`src/rtl/bit_permute_stage_if.sv`:
```
// Valid/ready stream bundle for bit_permute_stage.
// master = producer + consumer side, slave = the stage itself.
interface bit_permute_stage_if #(
    parameter int WIDTH = 8,
    parameter int ROT_W = $clog2(WIDTH)
);
    logic             in_valid;
    logic             in_ready;
    logic [WIDTH-1:0] in_data;
    logic [1:0]       in_mode;
    logic [ROT_W-1:0] in_rot;
    logic             out_valid;
    logic             out_ready;
    logic [WIDTH-1:0] out_data;
    logic [15:0]      out_beats;

    modport master (
        output in_valid, in_data, in_mode, in_rot, out_ready,
        input  in_ready, out_valid, out_data, out_beats
    );

    modport slave (
        input  in_valid, in_data, in_mode, in_rot, out_ready,
        output in_ready, out_valid, out_data, out_beats
    );
endinterface

```
`src/rtl/bit_permute_stage.sv`:
```
// Runtime-selectable bit permutation into a 2-entry output FIFO.
// Ports: clk, rst (async high), io_bus (slave stream bundle).
module bit_permute_stage #(
    parameter int WIDTH = 8,
    parameter int ROT_W = $clog2(WIDTH)
) (
    input  logic                clk,
    input  logic                rst,
    bit_permute_stage_if.slave  io_bus
);
    localparam logic [ROT_W:0] L_W = (ROT_W+1)'(WIDTH);

    logic [WIDTH-1:0]   w_rev;
    logic [WIDTH-1:0]   w_pre;
    logic [WIDTH-1:0]   w_rot;
    logic [WIDTH-1:0]   w_perm;
    logic [2*WIDTH-1:0] w_dd;
    logic [ROT_W:0]     w_rmod;
    logic               w_push;
    logic               w_pop;

    logic [WIDTH-1:0]   r_mem [2];
    logic               r_wptr;
    logic               r_rptr;
    logic [1:0]         r_cnt;
    logic [15:0]        r_beats;

    for (genvar g = 0; g < WIDTH; g++) begin : g_rev
        assign w_rev[g] = io_bus.in_data[WIDTH-1-g];
    end

    // Reverse first (mode bit 0), then rotate right (mode bit 1).
    assign w_pre  = io_bus.in_mode[0] ? w_rev : io_bus.in_data;
    assign w_rmod = {1'b0, io_bus.in_rot} % L_W;
    // Rotate right by shifting a doubled copy and keeping the low half.
    assign w_dd   = {w_pre, w_pre};
    assign w_rot  = WIDTH'(w_dd >> w_rmod);
    assign w_perm = io_bus.in_mode[1] ? w_rot : w_pre;

    assign io_bus.in_ready  = (r_cnt != 2'd2);
    assign io_bus.out_valid = (r_cnt != 2'd0);
    assign io_bus.out_data  = r_mem[r_rptr];
    assign io_bus.out_beats = r_beats;

    assign w_push = io_bus.in_valid && io_bus.in_ready;
    assign w_pop  = io_bus.out_valid && io_bus.out_ready;

    // Storage needs no reset; pointers and count define validity.
    always_ff @(posedge clk) begin
        if (w_push) begin
            r_mem[r_wptr] <= w_perm;
        end
    end

    always_ff @(posedge clk or posedge rst) begin
        if (rst) begin
            r_wptr  <= 1'b0;
            r_rptr  <= 1'b0;
            r_cnt   <= 2'd0;
            r_beats <= 16'd0;
        end else begin
            if (w_push) begin
                r_wptr <= ~r_wptr;
            end
            if (w_pop) begin
                r_rptr <= ~r_rptr;
            end
            case ({w_push, w_pop})
                2'b10:   r_cnt <= r_cnt + 2'd1;
                2'b01:   r_cnt <= r_cnt - 2'd1;
                default: r_cnt <= r_cnt;
            endcase
            r_beats <= r_beats + 16'(w_pop);
        end
    end
endmodule

```
`src/flat_wrapper.sv`:
```
// flat-port wrapper written by rule: the top's interface ports become plain ports
module bit_permute_stage_flat 
#(
    parameter int WIDTH = 8,
    parameter int ROT_W = $clog2(WIDTH)
)
  (clk, rst, io_bus_in_valid, io_bus_in_data, io_bus_in_mode, io_bus_in_rot, io_bus_out_ready, io_bus_in_ready, io_bus_out_valid, io_bus_out_data, io_bus_out_beats);
  bit_permute_stage_if #(.WIDTH(WIDTH), .ROT_W(ROT_W)) io_bus_i ();
  input  logic clk;
  input  logic rst;
  input wire logic [$bits(io_bus_i.in_valid)-1:0] io_bus_in_valid;
  input wire logic [$bits(io_bus_i.in_data)-1:0] io_bus_in_data;
  input wire logic [$bits(io_bus_i.in_mode)-1:0] io_bus_in_mode;
  input wire logic [$bits(io_bus_i.in_rot)-1:0] io_bus_in_rot;
  input wire logic [$bits(io_bus_i.out_ready)-1:0] io_bus_out_ready;
  output wire logic [$bits(io_bus_i.in_ready)-1:0] io_bus_in_ready;
  output wire logic [$bits(io_bus_i.out_valid)-1:0] io_bus_out_valid;
  output wire logic [$bits(io_bus_i.out_data)-1:0] io_bus_out_data;
  output wire logic [$bits(io_bus_i.out_beats)-1:0] io_bus_out_beats;
  assign io_bus_i.in_valid = io_bus_in_valid;
  assign io_bus_i.in_data = io_bus_in_data;
  assign io_bus_i.in_mode = io_bus_in_mode;
  assign io_bus_i.in_rot = io_bus_in_rot;
  assign io_bus_i.out_ready = io_bus_out_ready;
  assign io_bus_in_ready = io_bus_i.in_ready;
  assign io_bus_out_valid = io_bus_i.out_valid;
  assign io_bus_out_data = io_bus_i.out_data;
  assign io_bus_out_beats = io_bus_i.out_beats;
  bit_permute_stage #(.WIDTH(WIDTH), .ROT_W(ROT_W)) u_core (.clk(clk), .rst(rst), .io_bus(io_bus_i));
endmodule
```
`config.mk`:
```
export PLATFORM = ihp-sg13g2
export DESIGN_NAME = bit_permute_stage_flat
export DESIGN_NICKNAME = d
export VERILOG_FILES = /design/src/rtl/bit_permute_stage_if.sv /design/src/rtl/bit_permute_stage.sv /design/src/flat_wrapper.sv
export SDC_FILE = /design/constraint.sdc
export NUM_CORES = 1
export LEC_CHECK = 0
export BUFFER_PORTS_ARGS = -buffer_cell sg13g2_buf_2
export CAP_MARGIN = 20
export CELL_PAD_IN_SITES_DETAIL_PLACEMENT = 1
export CELL_PAD_IN_SITES_GLOBAL_PLACEMENT = 1
export CORE_MARGIN = 20
export CORE_UTILIZATION = 41
export DETAILED_ROUTE_END_ITERATION = 8
export PLACE_DENSITY = 0.83
export SETUP_SLACK_MARGIN = 0.1
export SYNTH_ARGS = -nofsm -noshare
export SYNTH_HDL_FRONTEND = slang
export SYNTH_SLANG_ARGS = --single-unit
```
`constraint.sdc`:
```
create_clock -name clk -period 1.2 [get_ports clk]
set_input_delay 0.18 -clock clk [delete_from_list [all_inputs] [get_ports clk]]
set_output_delay 0.18 -clock clk [all_outputs]
set_load 0.01 [all_outputs]
```
# Word-level counts from Yosys, hierarchy flattened
# Memories as Yosys holds them, arrays and structs flattened.
# Index checks and enable logic that the tools add are counted.
[op_classes]
n_addsub = 3
eq_ne = 3
n_shift = 1
n_mux = 5
bitwise_logic = 2
reduce_logical = 4
[ops]
columns = ["cell", "count"]
rows = [
  ["adder 16 x 1 -> 16 bit", 1],
  ["2-to-1 mux 8 bit", 2],
  ["right shift 16 x 3 -> 8 bit", 1],
  ["one-hot mux 2 bit (2 select lines)", 1],
  ["nonzero test 2 bit", 2],
  ["adder 2 x 1 -> 2 bit, second input constant", 1],
  ["equality test 2 x 1 -> 1 bit, second input constant", 1],
  ["equality test 2 bit, second input constant", 1],
  ["logical AND 1 bit", 2],
  ["2-to-1 mux 1 bit", 2],
  ["inequality test 2 bit, second input constant", 1],
  ["inverter 1 bit", 2],
  ["subtractor 2 x 1 -> 2 bit, second input constant", 1],
]
[totals]
regBits = 20
mem_bits_rw = 16
inputBits = 17
output_inout_bits = 26
n_memories = 1
[mem_list]
columns = ["name", "depth", "width", "read_ports", "rd_ports_with_merged_regs", "write_ports", "line", "source"]
rows = [
  ["u_core.r_mem", 2, 8, 1, 0, 1, "bit_permute_stage.sv:22", "logic [WIDTH-1:0] r_mem [2];"],
]

# Depth between registers and ports, before layout
# Gate-level depths: netlist (run 1).
[logic_depth]
ltp_word = 4
ltp_mapped = 7
ltp_nobuf = 5

# Least setup slack after synthesis (run 1)
# OpenSTA, ideal clock, no wires.
[synth_timing]
path_type = "flip-flop to flip-flop"
startpoint = "reg u_core.r_cnt[1]"
endpoint = "reg u_core.r_beats[15] (netlist: u_core.io_bus.out_beats[15])"
setup_time_ns = 0.123
t_arrival_ns = 1.047
slack_ns = 0.030
path_stages_with_launch = 6
period_less_slack_ns = 1.170
path_cell_list = "dfrbpq_1 -> o21ai_1 -> or4_1 -> nor3_2 -> nand4_1 -> xnor2_1"
[synth_via]
elab_chain_len = 3
[synth_lines]
columns = ["element", "line", "source"]
rows = [
  ["start, declared", "bit_permute_stage.sv:25", "logic [1:0] r_cnt;"],
  ["start signal, assigned", "bit_permute_stage.sv:69", "2'b10: r_cnt <= r_cnt + 2'd1;"],
  ["start signal, assigned", "bit_permute_stage.sv:70", "2'b01: r_cnt <= r_cnt - 2'd1;"],
  ["start signal, assigned", "bit_permute_stage.sv:71", "default: r_cnt <= r_cnt;"],
  ["nonzero test 2 bit", "bit_permute_stage.sv:41", "assign io_bus.out_valid = (r_cnt != 2'd0);"],
  ["logical AND 1 bit", "bit_permute_stage.sv:46", "assign w_pop = io_bus.out_valid && io_bus.out_ready;"],
  ["adder 16 x 1 -> 16 bit", "bit_permute_stage.sv:73", "r_beats <= r_beats + 16'(w_pop);"],
  ["end signal, assigned", "bit_permute_stage.sv:73", ""],
  ["end, declared", "bit_permute_stage.sv:26", "logic [15:0] r_beats;"],
]
# No other way between the ends.
# A chain may end at the register's enable or synchronous reset.

# Worst setup path in the final report (run 1)
[layout_timing]
startpoint = "reg u_core.r_beats[0] (netlist: u_core.io_bus.out_beats[0])"
endpoint = "reg u_core.r_beats[13] (netlist: u_core.io_bus.out_beats[13])"
[layout_via]
elab_chain_len = 1
[layout_lines]
columns = ["element", "line"]
rows = [
  ["adder 16 x 1 -> 16 bit", "bit_permute_stage.sv:73"],
]
# No other way between the ends.

==> impl_metrics.yaml, run 1 <==
run_status:
  status: "finished clean"
synthesis:
  synth_xor_area_share_pct: 7.33
  syn-mean-instance-area_sq_um: 18.8
  yosysTopAreaCell: "dfrbpq_1"
  synth_comb_area_leader: "multiplexers"
  synth_most_common_cell: "mux2_1"
  synth_area_sq_mm: 0.00396
  yosysWarnings: 1
  synth-simple-area-share_pct: 18.9
  synth_common_cells: "39 x mux2_1, 36 x dfrbpq_1, 20 x nor2_1, 15 x xnor2_1, 14 x nand2_1"
  synth_cells: 211
  seq_area_frac_synth_pct: 44.5
  muxShareOfSynthArea_pct: 22.7
  synth_cell_type_count: 27
  yosys-top-cells-area: "dfrbpq_1 45%, mux2_1 18%, xnor2_1 5.5%"
  ys.flop_type: "dfrbpq_1"
  ys_seq_elements: 36
  yosysTopAreaCellShare_pct: 44.5
  synth_compound_area_share_pct: 3.53
worst_hold_path:
  hp-class: "input pin to flop"
  holdPathEnd: "u_core.r_cnt[1]$_DFFE_PP0P_"
  hold_start: "io_bus_out_ready"
  whs_path_depth: 2
sta:
  layout_setup_ws_ns: 0.0742
  maxSlewViolCount: 0
  drv_fanout: 0
  finalHoldViolCount: 0
  rsz0062_at_grt: "yes"
  min_period_ns: 1.13
  fmax_mhz: 888
  worst_pin_slew_ns: 0.215
  fin_crit_sh_pct: 93.8
  finalSetupTns_ns: 0
  hold_ws_ns: 0.144
  slew-limit-headroom_pct: 91.4
  setup_viol: 0
  clock_skew_ns: 0.00326
worst_setup_path:
  rr_startpoint: "u_core.io_bus.out_beats[0]$_DFF_PP0_"
  worstRegToRegCells: 6
  r2r_setup_slack_ns: 0.07
  rr_endpoint: "u_core.io_bus.out_beats[13]$_DFF_PP0_"
  critPathMaxFanout: 3
  critPathLaunchType: "flop"
  cp_data_required_time_ns: 1.30
  criticalPathCategory: "flop to flop"
  critPathCaptureType: "flop"
  cp.arrival_ns: 1.23
finish:
  drive_gt1_share_pct: 22.5
  post-route-util_pct: 52.3
  antenna_cells: 0
  final_cells: 306
  synthToLayoutAreaGrowth_pct: 22.3
  fin_nets: 321
  fill_cells: 633
die:
  dieArea_sq_mm: 0.0191
  initial_core_util_pct: 42.8
  die_width_microns: 138
  io_pins: 43
  rows: 25
  die-height_microns: 138
  taps: 0
  core_area_sq_mm: 0.00925
place:
  io_buffers: 42
  gp_congestion: 0.476
  place_ws_ns: -0.0646
  dpl.hpwl_mm: 6.11
  dpl.cell_count: 284
route:
  drc: 0
  via_per_inst: 5.79
  drt.antenna.violating_nets: 0
  route.vias.total: 1771
  first_pass_iters: 4
  drtIter0Drc: 106
  routedWlPerCell_microns: 26.1
  wl_mm: 8.00
global_route:
  antenna_found_initial: 0
  grt_overflow: 0
  first_global_vias: 1907
  grt_pass1_wl_mm: 12.5
  grtUsageTotal_pct: 5.81
  grt_max_degree: 9
power:
  p_leak_nw: 270
  ir_worst_vdd_mv: 6.32
  p_per_area_mw_per_mm2: 870
job:
  maxCapViolCount: 0
clocking:
  cts-root-buf: "buf_4"
  cts_htree_levels: 3
  clkTransAtPathRegs_ns: 0.04
  clock_latency_ns: 0.22
  cts_buffers: 9
  cts_num_sinks: 36
  cts_tree: "built"
  ctsHoldBuffers: 0
  cts_buffer_depth: 2
[cell usage in the layout (no fill, tap or decap), types with 4 or more instances in the layout]
cell / Yosys / final
xor2_1: 5 / 5
a21oi_1: 4 / 4
buf_1: 4 / 24
nand4_1: 9 / 9
nand2_1: 14 / 13
dfrbpq_1: 36 / 32
a221oi_1: 4 / 4
nor3_1: 6 / 5
mux4_1: 5 / 5
buf_2: 3 / 46
buf_4: 0 / 12
nand3b_1: 5 / 5
nand2b_1: 10 / 10
dfrbpq_2: 0 / 4
inv_1: 6 / 10
xnor2_1: 15 / 15
nand3_1: 8 / 8
tiehi: 1 / 16
mux2_1: 39 / 39
o21ai_1: 5 / 5
nor2_1: 20 / 20
[report_power, final]
part	total [mW]	switching, mW	internal [mW]
combinational	1.24	0.517	0.724
sequential	2.42	0.203	2.21
clock	0.555	0.270	0.284
[flip-flops by register name (all words and copies together), names as in the netlist]
name                     count
u_core.io_bus.out_beats     16
u_core.r_wptr                1
u_core.r_mem                16
u_core.r_cnt                 2
u_core.r_rptr                1
[worst max-delay path, cell delays in order (launching register included)]
cell and delay (ns):
dfrbpq_2 0.19, nand3_1 0.12, or4_1 0.25, nor3_2 0.12, buf_1 0.13, nand2_1 0.09, xnor2_1 0.10
[kinds of logic after synthesis]
kind of cell / count (synthesis)
muxes: 44
and+or+nand+nor: 83
other: 1
AOI/OAI and AO/OA: 13
xor gates and xnor gates: 20
DFF: 36
buffers and inverters: 14
[cell type report]
| cell class | count | area, sq um | area share, % |
|---|---|---|---|
| multi-input combinational | 160 | 2090 | 43.1 |
| sequential | 36 | 1770 | 36.6 |
| timing repair buffer | 75 | 682 | 14.1 |
| clock buffer | 9 | 131 | 2.70 |
| tie | 16 | 116 | 2.40 |
| inverter | 6 | 32.7 | 0.674 |
| clock inverter | 4 | 21.8 | 0.450 |
[repair_timing]
item | CTS | global route
hold endpoints to repair | 0 | 0
setup endpoints to repair | 17 | 19
resized for setup | 3 | 6
setup buffers | 4 | 5
pin swaps | 2 | 5
[worst max-delay path by stage]
| stage | startpoint | end | slack (ns) | depth (start not counted) |
|---|---|---|---|---|
| finish | u_core.io_bus.out_beats[0]$_DFF_PP0_ | u_core.io_bus.out_beats[13]$_DFF_PP0_ | 0.07 | 6 |
| global route | u_core.io_bus.out_beats[0]$_DFF_PP0_ | u_core.io_bus.out_beats[14]$_DFF_PP0_ | -0.008 | 6 |
| CTS | u_core.io_bus.out_beats[0]$_DFF_PP0_ | u_core.io_bus.out_beats[13]$_DFF_PP0_ | 0.06 | 6 |
| detailed placement | io_bus_in_rot[0] | u_core.r_mem[1][1]$_DFFE_PP_ | -0.06 | 7 |
| global placement | io_bus_in_rot[0] | u_core.r_mem[1][1]$_DFFE_PP_ | -0.01 | 7 |
| floorplan | u_core.r_cnt[0]$_DFFE_PP0P_ | u_core.io_bus.out_beats[15]$_DFF_PP0_ | 0.10 | 5 |
[per-stage QoR]
stage | instance area, sq um | power, mW
after detailed placement | 4580 | 3.63
after global routing | 4840 | 4.43
after CTS | 4780 | 4.22
after global placement | 4580 | 3.59
final | 4840 | 4.21
after floorplan | 4070 | 3.12
[routing by layer]
layer | GRT usage (%) | routed length, microns | vias up | share of wire [%]
Metal5 | 0 | 0 | - | 0
Metal4 | 0 | 112 | 0 | 1.4
Metal3 | 8.13 | 3070 | 20 | 38
Metal2 | 16.2 | 4810 | 798 | 60
Metal1 | - | - | 953 | -
(Power assumes the default switching activity.)
==> run 2: changes to the inputs <==
--- a/config.mk
+++ b/config.mk
@@ -13,7 +13,7 @@
 export CORE_UTILIZATION = 41
 export DETAILED_ROUTE_END_ITERATION = 8
 export PLACE_DENSITY = 0.83
-export SETUP_SLACK_MARGIN = 0.1
+export SETUP_SLACK_MARGIN = 0.4
 export SYNTH_ARGS = -nofsm -noshare
 export SYNTH_HDL_FRONTEND = slang
 export SYNTH_SLANG_ARGS = --single-unit
==> impl_metrics.yaml, run 2 (synthesis gave the netlist of run 1 again) <==
worst_setup_path:
  rr_startpoint: "u_core.io_bus.out_beats[1]$_DFF_PP0_"
  rr_endpoint: "u_core.io_bus.out_beats[11]$_DFF_PP0_"
  critPathLaunchType: "flop"
  cp-endpoint: "u_core.io_bus.out_beats[11]$_DFF_PP0_"
  cp_slowest_stage_delay_ns: 0.24
  cp.arrival_ns: 1.19
  r2r_setup_slack_ns: 0.11
  crit_family: "simple AND/OR/NAND/NOR gates"
  path_depth: 7
  startpoint: "u_core.io_bus.out_beats[1]$_DFF_PP0_"
  path_buf_inv: 2
  cp_slowest_cell: "or4_1"
  worstRegToRegCells: 7
  criticalPathCategory: "flop to flop"
  crit_path_cell_trace: "nand3_1 > or4_1 > buf_1 > buf_2 > nor2_2 > nand2_2 > xnor2_1"
  critPathCaptureType: "flop"
  cp_data_required_time_ns: 1.31
  critPathMaxFanout: 2
clocking:
  ctsHoldBuffers: 0
  cts_tree: "built"
  clkTransAtPathRegs_ns: 0.04
  cts_num_sinks: 36
  cts_htree_levels: 3
  cts-root-buf: "buf_4"
  cts_buffer_depth: 2
  clock_latency_ns: 0.23
  cts_buffers: 9
finish:
  synthToLayoutAreaGrowth_pct: 37.8
  fin_area_sq_mm: 0.00545
  drive_gt1_share_pct: 35.4
  layout_common_cells: "51 x buf_2, 39 x mux2_1, 32 x buf_1, 26 x dfrbpq_1"
  final_common_cell: "buf_2"
  fin_nets: 345
  fill_cells: 604
  final_cells: 333
  antenna_cells: 0
  post-route-util_pct: 58.9
die:
  rows: 25
  initial_core_util_pct: 42.8
  io_pins: 43
  die_width_microns: 138
  core_area_sq_mm: 0.00925
  taps: 0
  die-height_microns: 138
  dieArea_sq_mm: 0.0191
sta:
  fmax_mhz: 919
  min_period_ns: 1.09
  setup_viol: 0
  slew-limit-headroom_pct: 90.8
  drv_fanout: 0
  finalHoldViolCount: 0
  maxSlewViolCount: 0
  finalSetupTns_ns: 0
  fin_crit_sh_pct: 90.7
  rsz0062_at_grt: "yes"
  worst_pin_slew_ns: 0.232
  clock_skew_ns: 0.00533
power:
  p_per_area_mw_per_mm2: 882
  p_leak_nw: 241
  ir_worst_vdd_mv: 13.1
  clkPwrFrac_pct: 13.1
  power_frac_comb_pct: 36.3
  p_sw_share_pct: 25.9
  p_int_mw: 3.56
  switching_power_mw: 1.24
  pwr-share-seq_pct: 50.7
global_route:
  grt_max_degree: 9
  antenna_found_initial: 0
  grt_pass1_wl_mm: 13.6
  grtUsageTotal_pct: 6.41
  grt_overflow: 0
  first_global_vias: 2034
worst_hold_path:
  hp-class: "input pin to flop"
run_status:
  status: "finished clean"
route:
  wl_mm: 9.96
  routedWlPerCell_microns: 29.9
  via_per_inst: 6.21
  drt.antenna.violating_nets: 0
  route.vias.total: 2069
  drc: 0
  first_pass_iters: 4
  drtIter0Drc: 105
place:
  gp_congestion: 0.474
  io_buffers: 42
  dpl_cell_area_sq_mm: 0.00460
  dpl.cell_count: 278
  dpl.hpwl_mm: 5.93
job:
  maxCapViolCount: 0
-- run 2: cell count changes in the layout (fill, tap and decap cells not counted), moves of 5 or more --
cell	change
buf_1	+8
dfrbpq_2	+6
nor2_1	-12
buf_2	+5
buf_8	+14
dfrbpq_1	-6
nor2_2	+12
-- run 2: stage by stage --
| stage | power (mW) | hold WS, ns | setup slack, ns |
|---|---|---|---|
| floorplan | 3.15 | 0.261 | 0.155 |
| global placement | 3.59 | 0.274 | 0.0137 |
| detailed placement | 3.64 | 0.276 | -0.0398 |
| CTS | 4.50 | 0.129 | 0.124 |
| global route | 5.00 | 0.141 | -0.00568 |
| finish | 4.81 | 0.144 | 0.112 |
-- run 2: how the worst min path moves through the flow --
stage,slack [ns],cells past startpoint,to,from
floorplan,0.26,1,u_core.r_cnt[1]$_DFFE_PP0P_,io_bus_out_ready
global placement,0.27,1,u_core.io_bus.out_beats[15]$_DFF_PP0_,u_core.io_bus.out_beats[15]$_DFF_PP0_
detailed placement,0.28,1,u_core.io_bus.out_beats[15]$_DFF_PP0_,u_core.io_bus.out_beats[15]$_DFF_PP0_
CTS,0.13,2,u_core.r_cnt[1]$_DFFE_PP0P_,io_bus_out_ready
global route,0.14,2,u_core.r_cnt[1]$_DFFE_PP0P_,io_bus_out_ready
finish,0.14,2,u_core.r_cnt[1]$_DFFE_PP0P_,io_bus_out_ready
-- run 2: final cells by class --
cell class,count,area [sq um],share of cell area [%]
multi-input cells,160,2190,40.1
flip-flops and latches,36,1780,32.7
repair buffers,99,1160,21.2
clock buffers,12,152,2.79
tie cells,16,116,2.13
inverters,6,39.9,0.732
clock inverters,4,21.8,0.399
-- run 2: what timing repair did --
item                       in CTS  in global routing
pin swaps                      11                 13
hold endpoints to repair        0                  0
setup endpoints to repair      41                 50
gates resized for setup        28                 31
setup buffers                  27                 12
-- run 2: per-layer routing --
metal | vias up | track usage [%] | routed length [microns]
Metal5 | - | 0 | 7
Metal4 | 4 | 0 | 143
Metal3 | 47 | 8.70 | 3790
Metal2 | 1012 | 18.2 | 6030
Metal1 | 1006 | - | -
-- run 2: power by group through the flow --
stage	logic, mW	clock network (mW)	registers (mW)
2_1_floorplan	0.761	0	2.39
5_1_grt	1.85	0.685	2.47
6_report	1.74	0.628	2.44
3_3_place_gp	1.16	0	2.43
4_1_cts	1.48	0.618	2.40
3_5_place_dp	1.19	0	2.45
==> run 3: changes to the inputs <==
--- a/config.mk
+++ b/config.mk
@@ -9,10 +9,11 @@
 export CAP_MARGIN = 20
 export CELL_PAD_IN_SITES_DETAIL_PLACEMENT = 1
 export CELL_PAD_IN_SITES_GLOBAL_PLACEMENT = 1
-export CORE_MARGIN = 20
-export CORE_UTILIZATION = 41
+export CORE_MARGIN = 30
+export CORE_UTILIZATION = 42
+export CTS_BUF_LIST = sg13g2_buf_2 sg13g2_buf_4 sg13g2_buf_8
 export DETAILED_ROUTE_END_ITERATION = 8
-export PLACE_DENSITY = 0.83
+export PLACE_DENSITY = 0.85
 export SETUP_SLACK_MARGIN = 0.4
 export SYNTH_ARGS = -nofsm -noshare
 export SYNTH_HDL_FRONTEND = slang
==> impl_metrics.yaml, run 3 (synthesis gave the netlist of run 1 again) <==
route:
  drt.antenna.violating_nets: 0
  drtIter0Drc: 187
  wl_metal3_mm: 4.08
  drc: 0
  route.vias.total: 2097
  first_pass_iters: 4
  wl_mm: 11.4
  dr.max_layer_used: "Metal4"
  wl_metal4_microns: 403
  via_per_inst: 6.28
  routedWlPerCell_microns: 34.2
  drt-metal2-wl_mm: 6.93
finish:
  final_cells: 334
  final_common_cell: "buf_2"
  fill_cells: 581
  synthToLayoutAreaGrowth_pct: 41.2
  layout_common_cells: "55 x buf_2, 39 x mux2_1, 25 x dfrbpq_1, 23 x buf_1, 21 x buf_8"
  antenna_cells: 0
  drive_gt1_share_pct: 38.6
  post-route-util_pct: 61.3
  fin_nets: 346
power:
  p_int_mw: 3.70
  ir_worst_vdd_mv: 9.48
  power_frac_comb_pct: 38.2
  pwr-share-seq_pct: 48.8
  p_leak_nw: 229
  p_per_area_mw_per_mm2: 895
  finalPower_mw: 5.01
  p_sw_share_pct: 26.1
  switching_power_mw: 1.31
  clkPwrFrac_pct: 13.0
sta:
  min_period_ns: 1.10
  rsz0062_at_grt: "yes"
  layout_setup_ws_ns: 0.102
  clock_skew_ns: 0.0144
  worst_pin_slew_ns: 0.252
  fmax_mhz: 911
  fin_crit_sh_pct: 91.5
  slew-limit-headroom_pct: 90.0
  hold_ws_ns: 0.165
  drv_fanout: 0
  finalHoldViolCount: 0
  maxSlewViolCount: 0
  setup_viol: 0
die:
  initial_core_util_pct: 43.4
  io_pins: 43
  dieArea_sq_mm: 0.0247
  rows: 25
  core_area_sq_mm: 0.00912
  die-height_microns: 157
  die_width_microns: 157
  taps: 0
clocking:
  cts_buffers: 9
  clkTransAtPathRegs_ns: 0.05
  cts-root-buf: "buf_4"
  cts_htree_levels: 3
  ctsHoldBuffers: 0
  clock_latency_ns: 0.24
  cts_buffer_depth: 2
  cts_num_sinks: 36
  cts_tree: "built"
global_route:
  antenna_found_initial: 0
  first_global_vias: 2073
  grt_overflow: 0
  grtUsageTotal_pct: 5.70
  grt_max_degree: 9
  grt_pass1_wl_mm: 15.3
worst_setup_path:
  worstRegToRegCells: 7
  criticalPathCategory: "flop to flop"
  r2r_setup_slack_ns: 0.10
  critPathMaxFanout: 3
  rr_endpoint: "u_core.io_bus.out_beats[8]$_DFF_PP0_"
  startpoint: "u_core.io_bus.out_beats[0]$_DFF_PP0_"
  critPathLaunchType: "flop"
  rr_startpoint: "u_core.io_bus.out_beats[0]$_DFF_PP0_"
  critPathCaptureType: "flop"
  cp_data_required_time_ns: 1.32
  cp-endpoint: "u_core.io_bus.out_beats[8]$_DFF_PP0_"
  cp.arrival_ns: 1.21
run_status:
  status: "finished clean"
place:
  dpl.cell_count: 278
  gp_congestion: 0.480
  dpl.hpwl_mm: 6.61
  place_ws_ns: -0.0692
  io_buffers: 42
worst_hold_path:
  hp-class: "input pin to flop"
job:
  maxCapViolCount: 0
==> run 3: area by class of cell <==
type	count	area, sq um	area share [%]
clock buffer	12	158	2.82
multi-input combinational	160	2180	39.1
clock inverter	4	21.8	0.389
tie	16	116	2.08
timing repair buffer	100	1280	23.0
inverter	6	41.7	0.747
sequential	36	1780	31.9
==> run 3: worst max-delay path, stage by stage (launching register included) <==
cell and delay, ns:
dfrbpq_2 0.19, nand3_1 0.10, buf_1 0.11, nor3_2 0.10, and2_2 0.15, buf_1 0.08, nand3_1 0.12, xnor2_1 0.11
==> run 3: stage by stage <==
step,setup TNS (ns),instance area (sq um)
after floorplan,0,4180
after global placement,-0.0408,4590
after detailed placement,-0.597,4590
after CTS,0,5320
after global routing,0,5590
final,0,5590
==> run 3: layer usage <==
metal / track usage [%] / vias to the layer above
Metal5: 0 / -
Metal2: 15.6 / 1028
Metal1: - / 1009
Metal4: 0.483 / 0
Metal3: 7.65 / 60
==> run 3: power groups by stage <==
stage / sequential, mW / combinational (mW) / clock (mW)
after CTS: 2.42 / 1.55 / 0.636
after detailed placement: 2.46 / 1.20 / 0
after global routing: 2.47 / 2.04 / 0.712
after floorplan: 2.39 / 0.761 / 0
final: 2.44 / 1.91 / 0.653
after global placement: 2.44 / 1.17 / 0
==> run 3: worst min-delay path by stage <==
stage | startpoint | slack (ns) | to | depth (start not counted)
CTS | io_bus_out_ready | 0.13 | u_core.r_cnt[1]$_DFFE_PP0P_ | 2
detailed placement | u_core.io_bus.out_beats[2]$_DFF_PP0_ | 0.28 | u_core.io_bus.out_beats[2]$_DFF_PP0_ | 1
global route | io_bus_out_ready | 0.18 | u_core.r_cnt[1]$_DFFE_PP0P_ | 2
finish | io_bus_out_ready | 0.16 | u_core.r_cnt[1]$_DFFE_PP0P_ | 2
floorplan | io_bus_out_ready | 0.26 | u_core.r_cnt[1]$_DFFE_PP0P_ | 1
global placement | u_core.io_bus.out_beats[15]$_DFF_PP0_ | 0.27 | u_core.io_bus.out_beats[15]$_DFF_PP0_ | 1
==> run 3: repair_timing <==
item,in CTS,in global routing
endpoints found under the setup margin,41,52
setup buffers,25,15
pin swaps,27,17
resized for setup,42,31
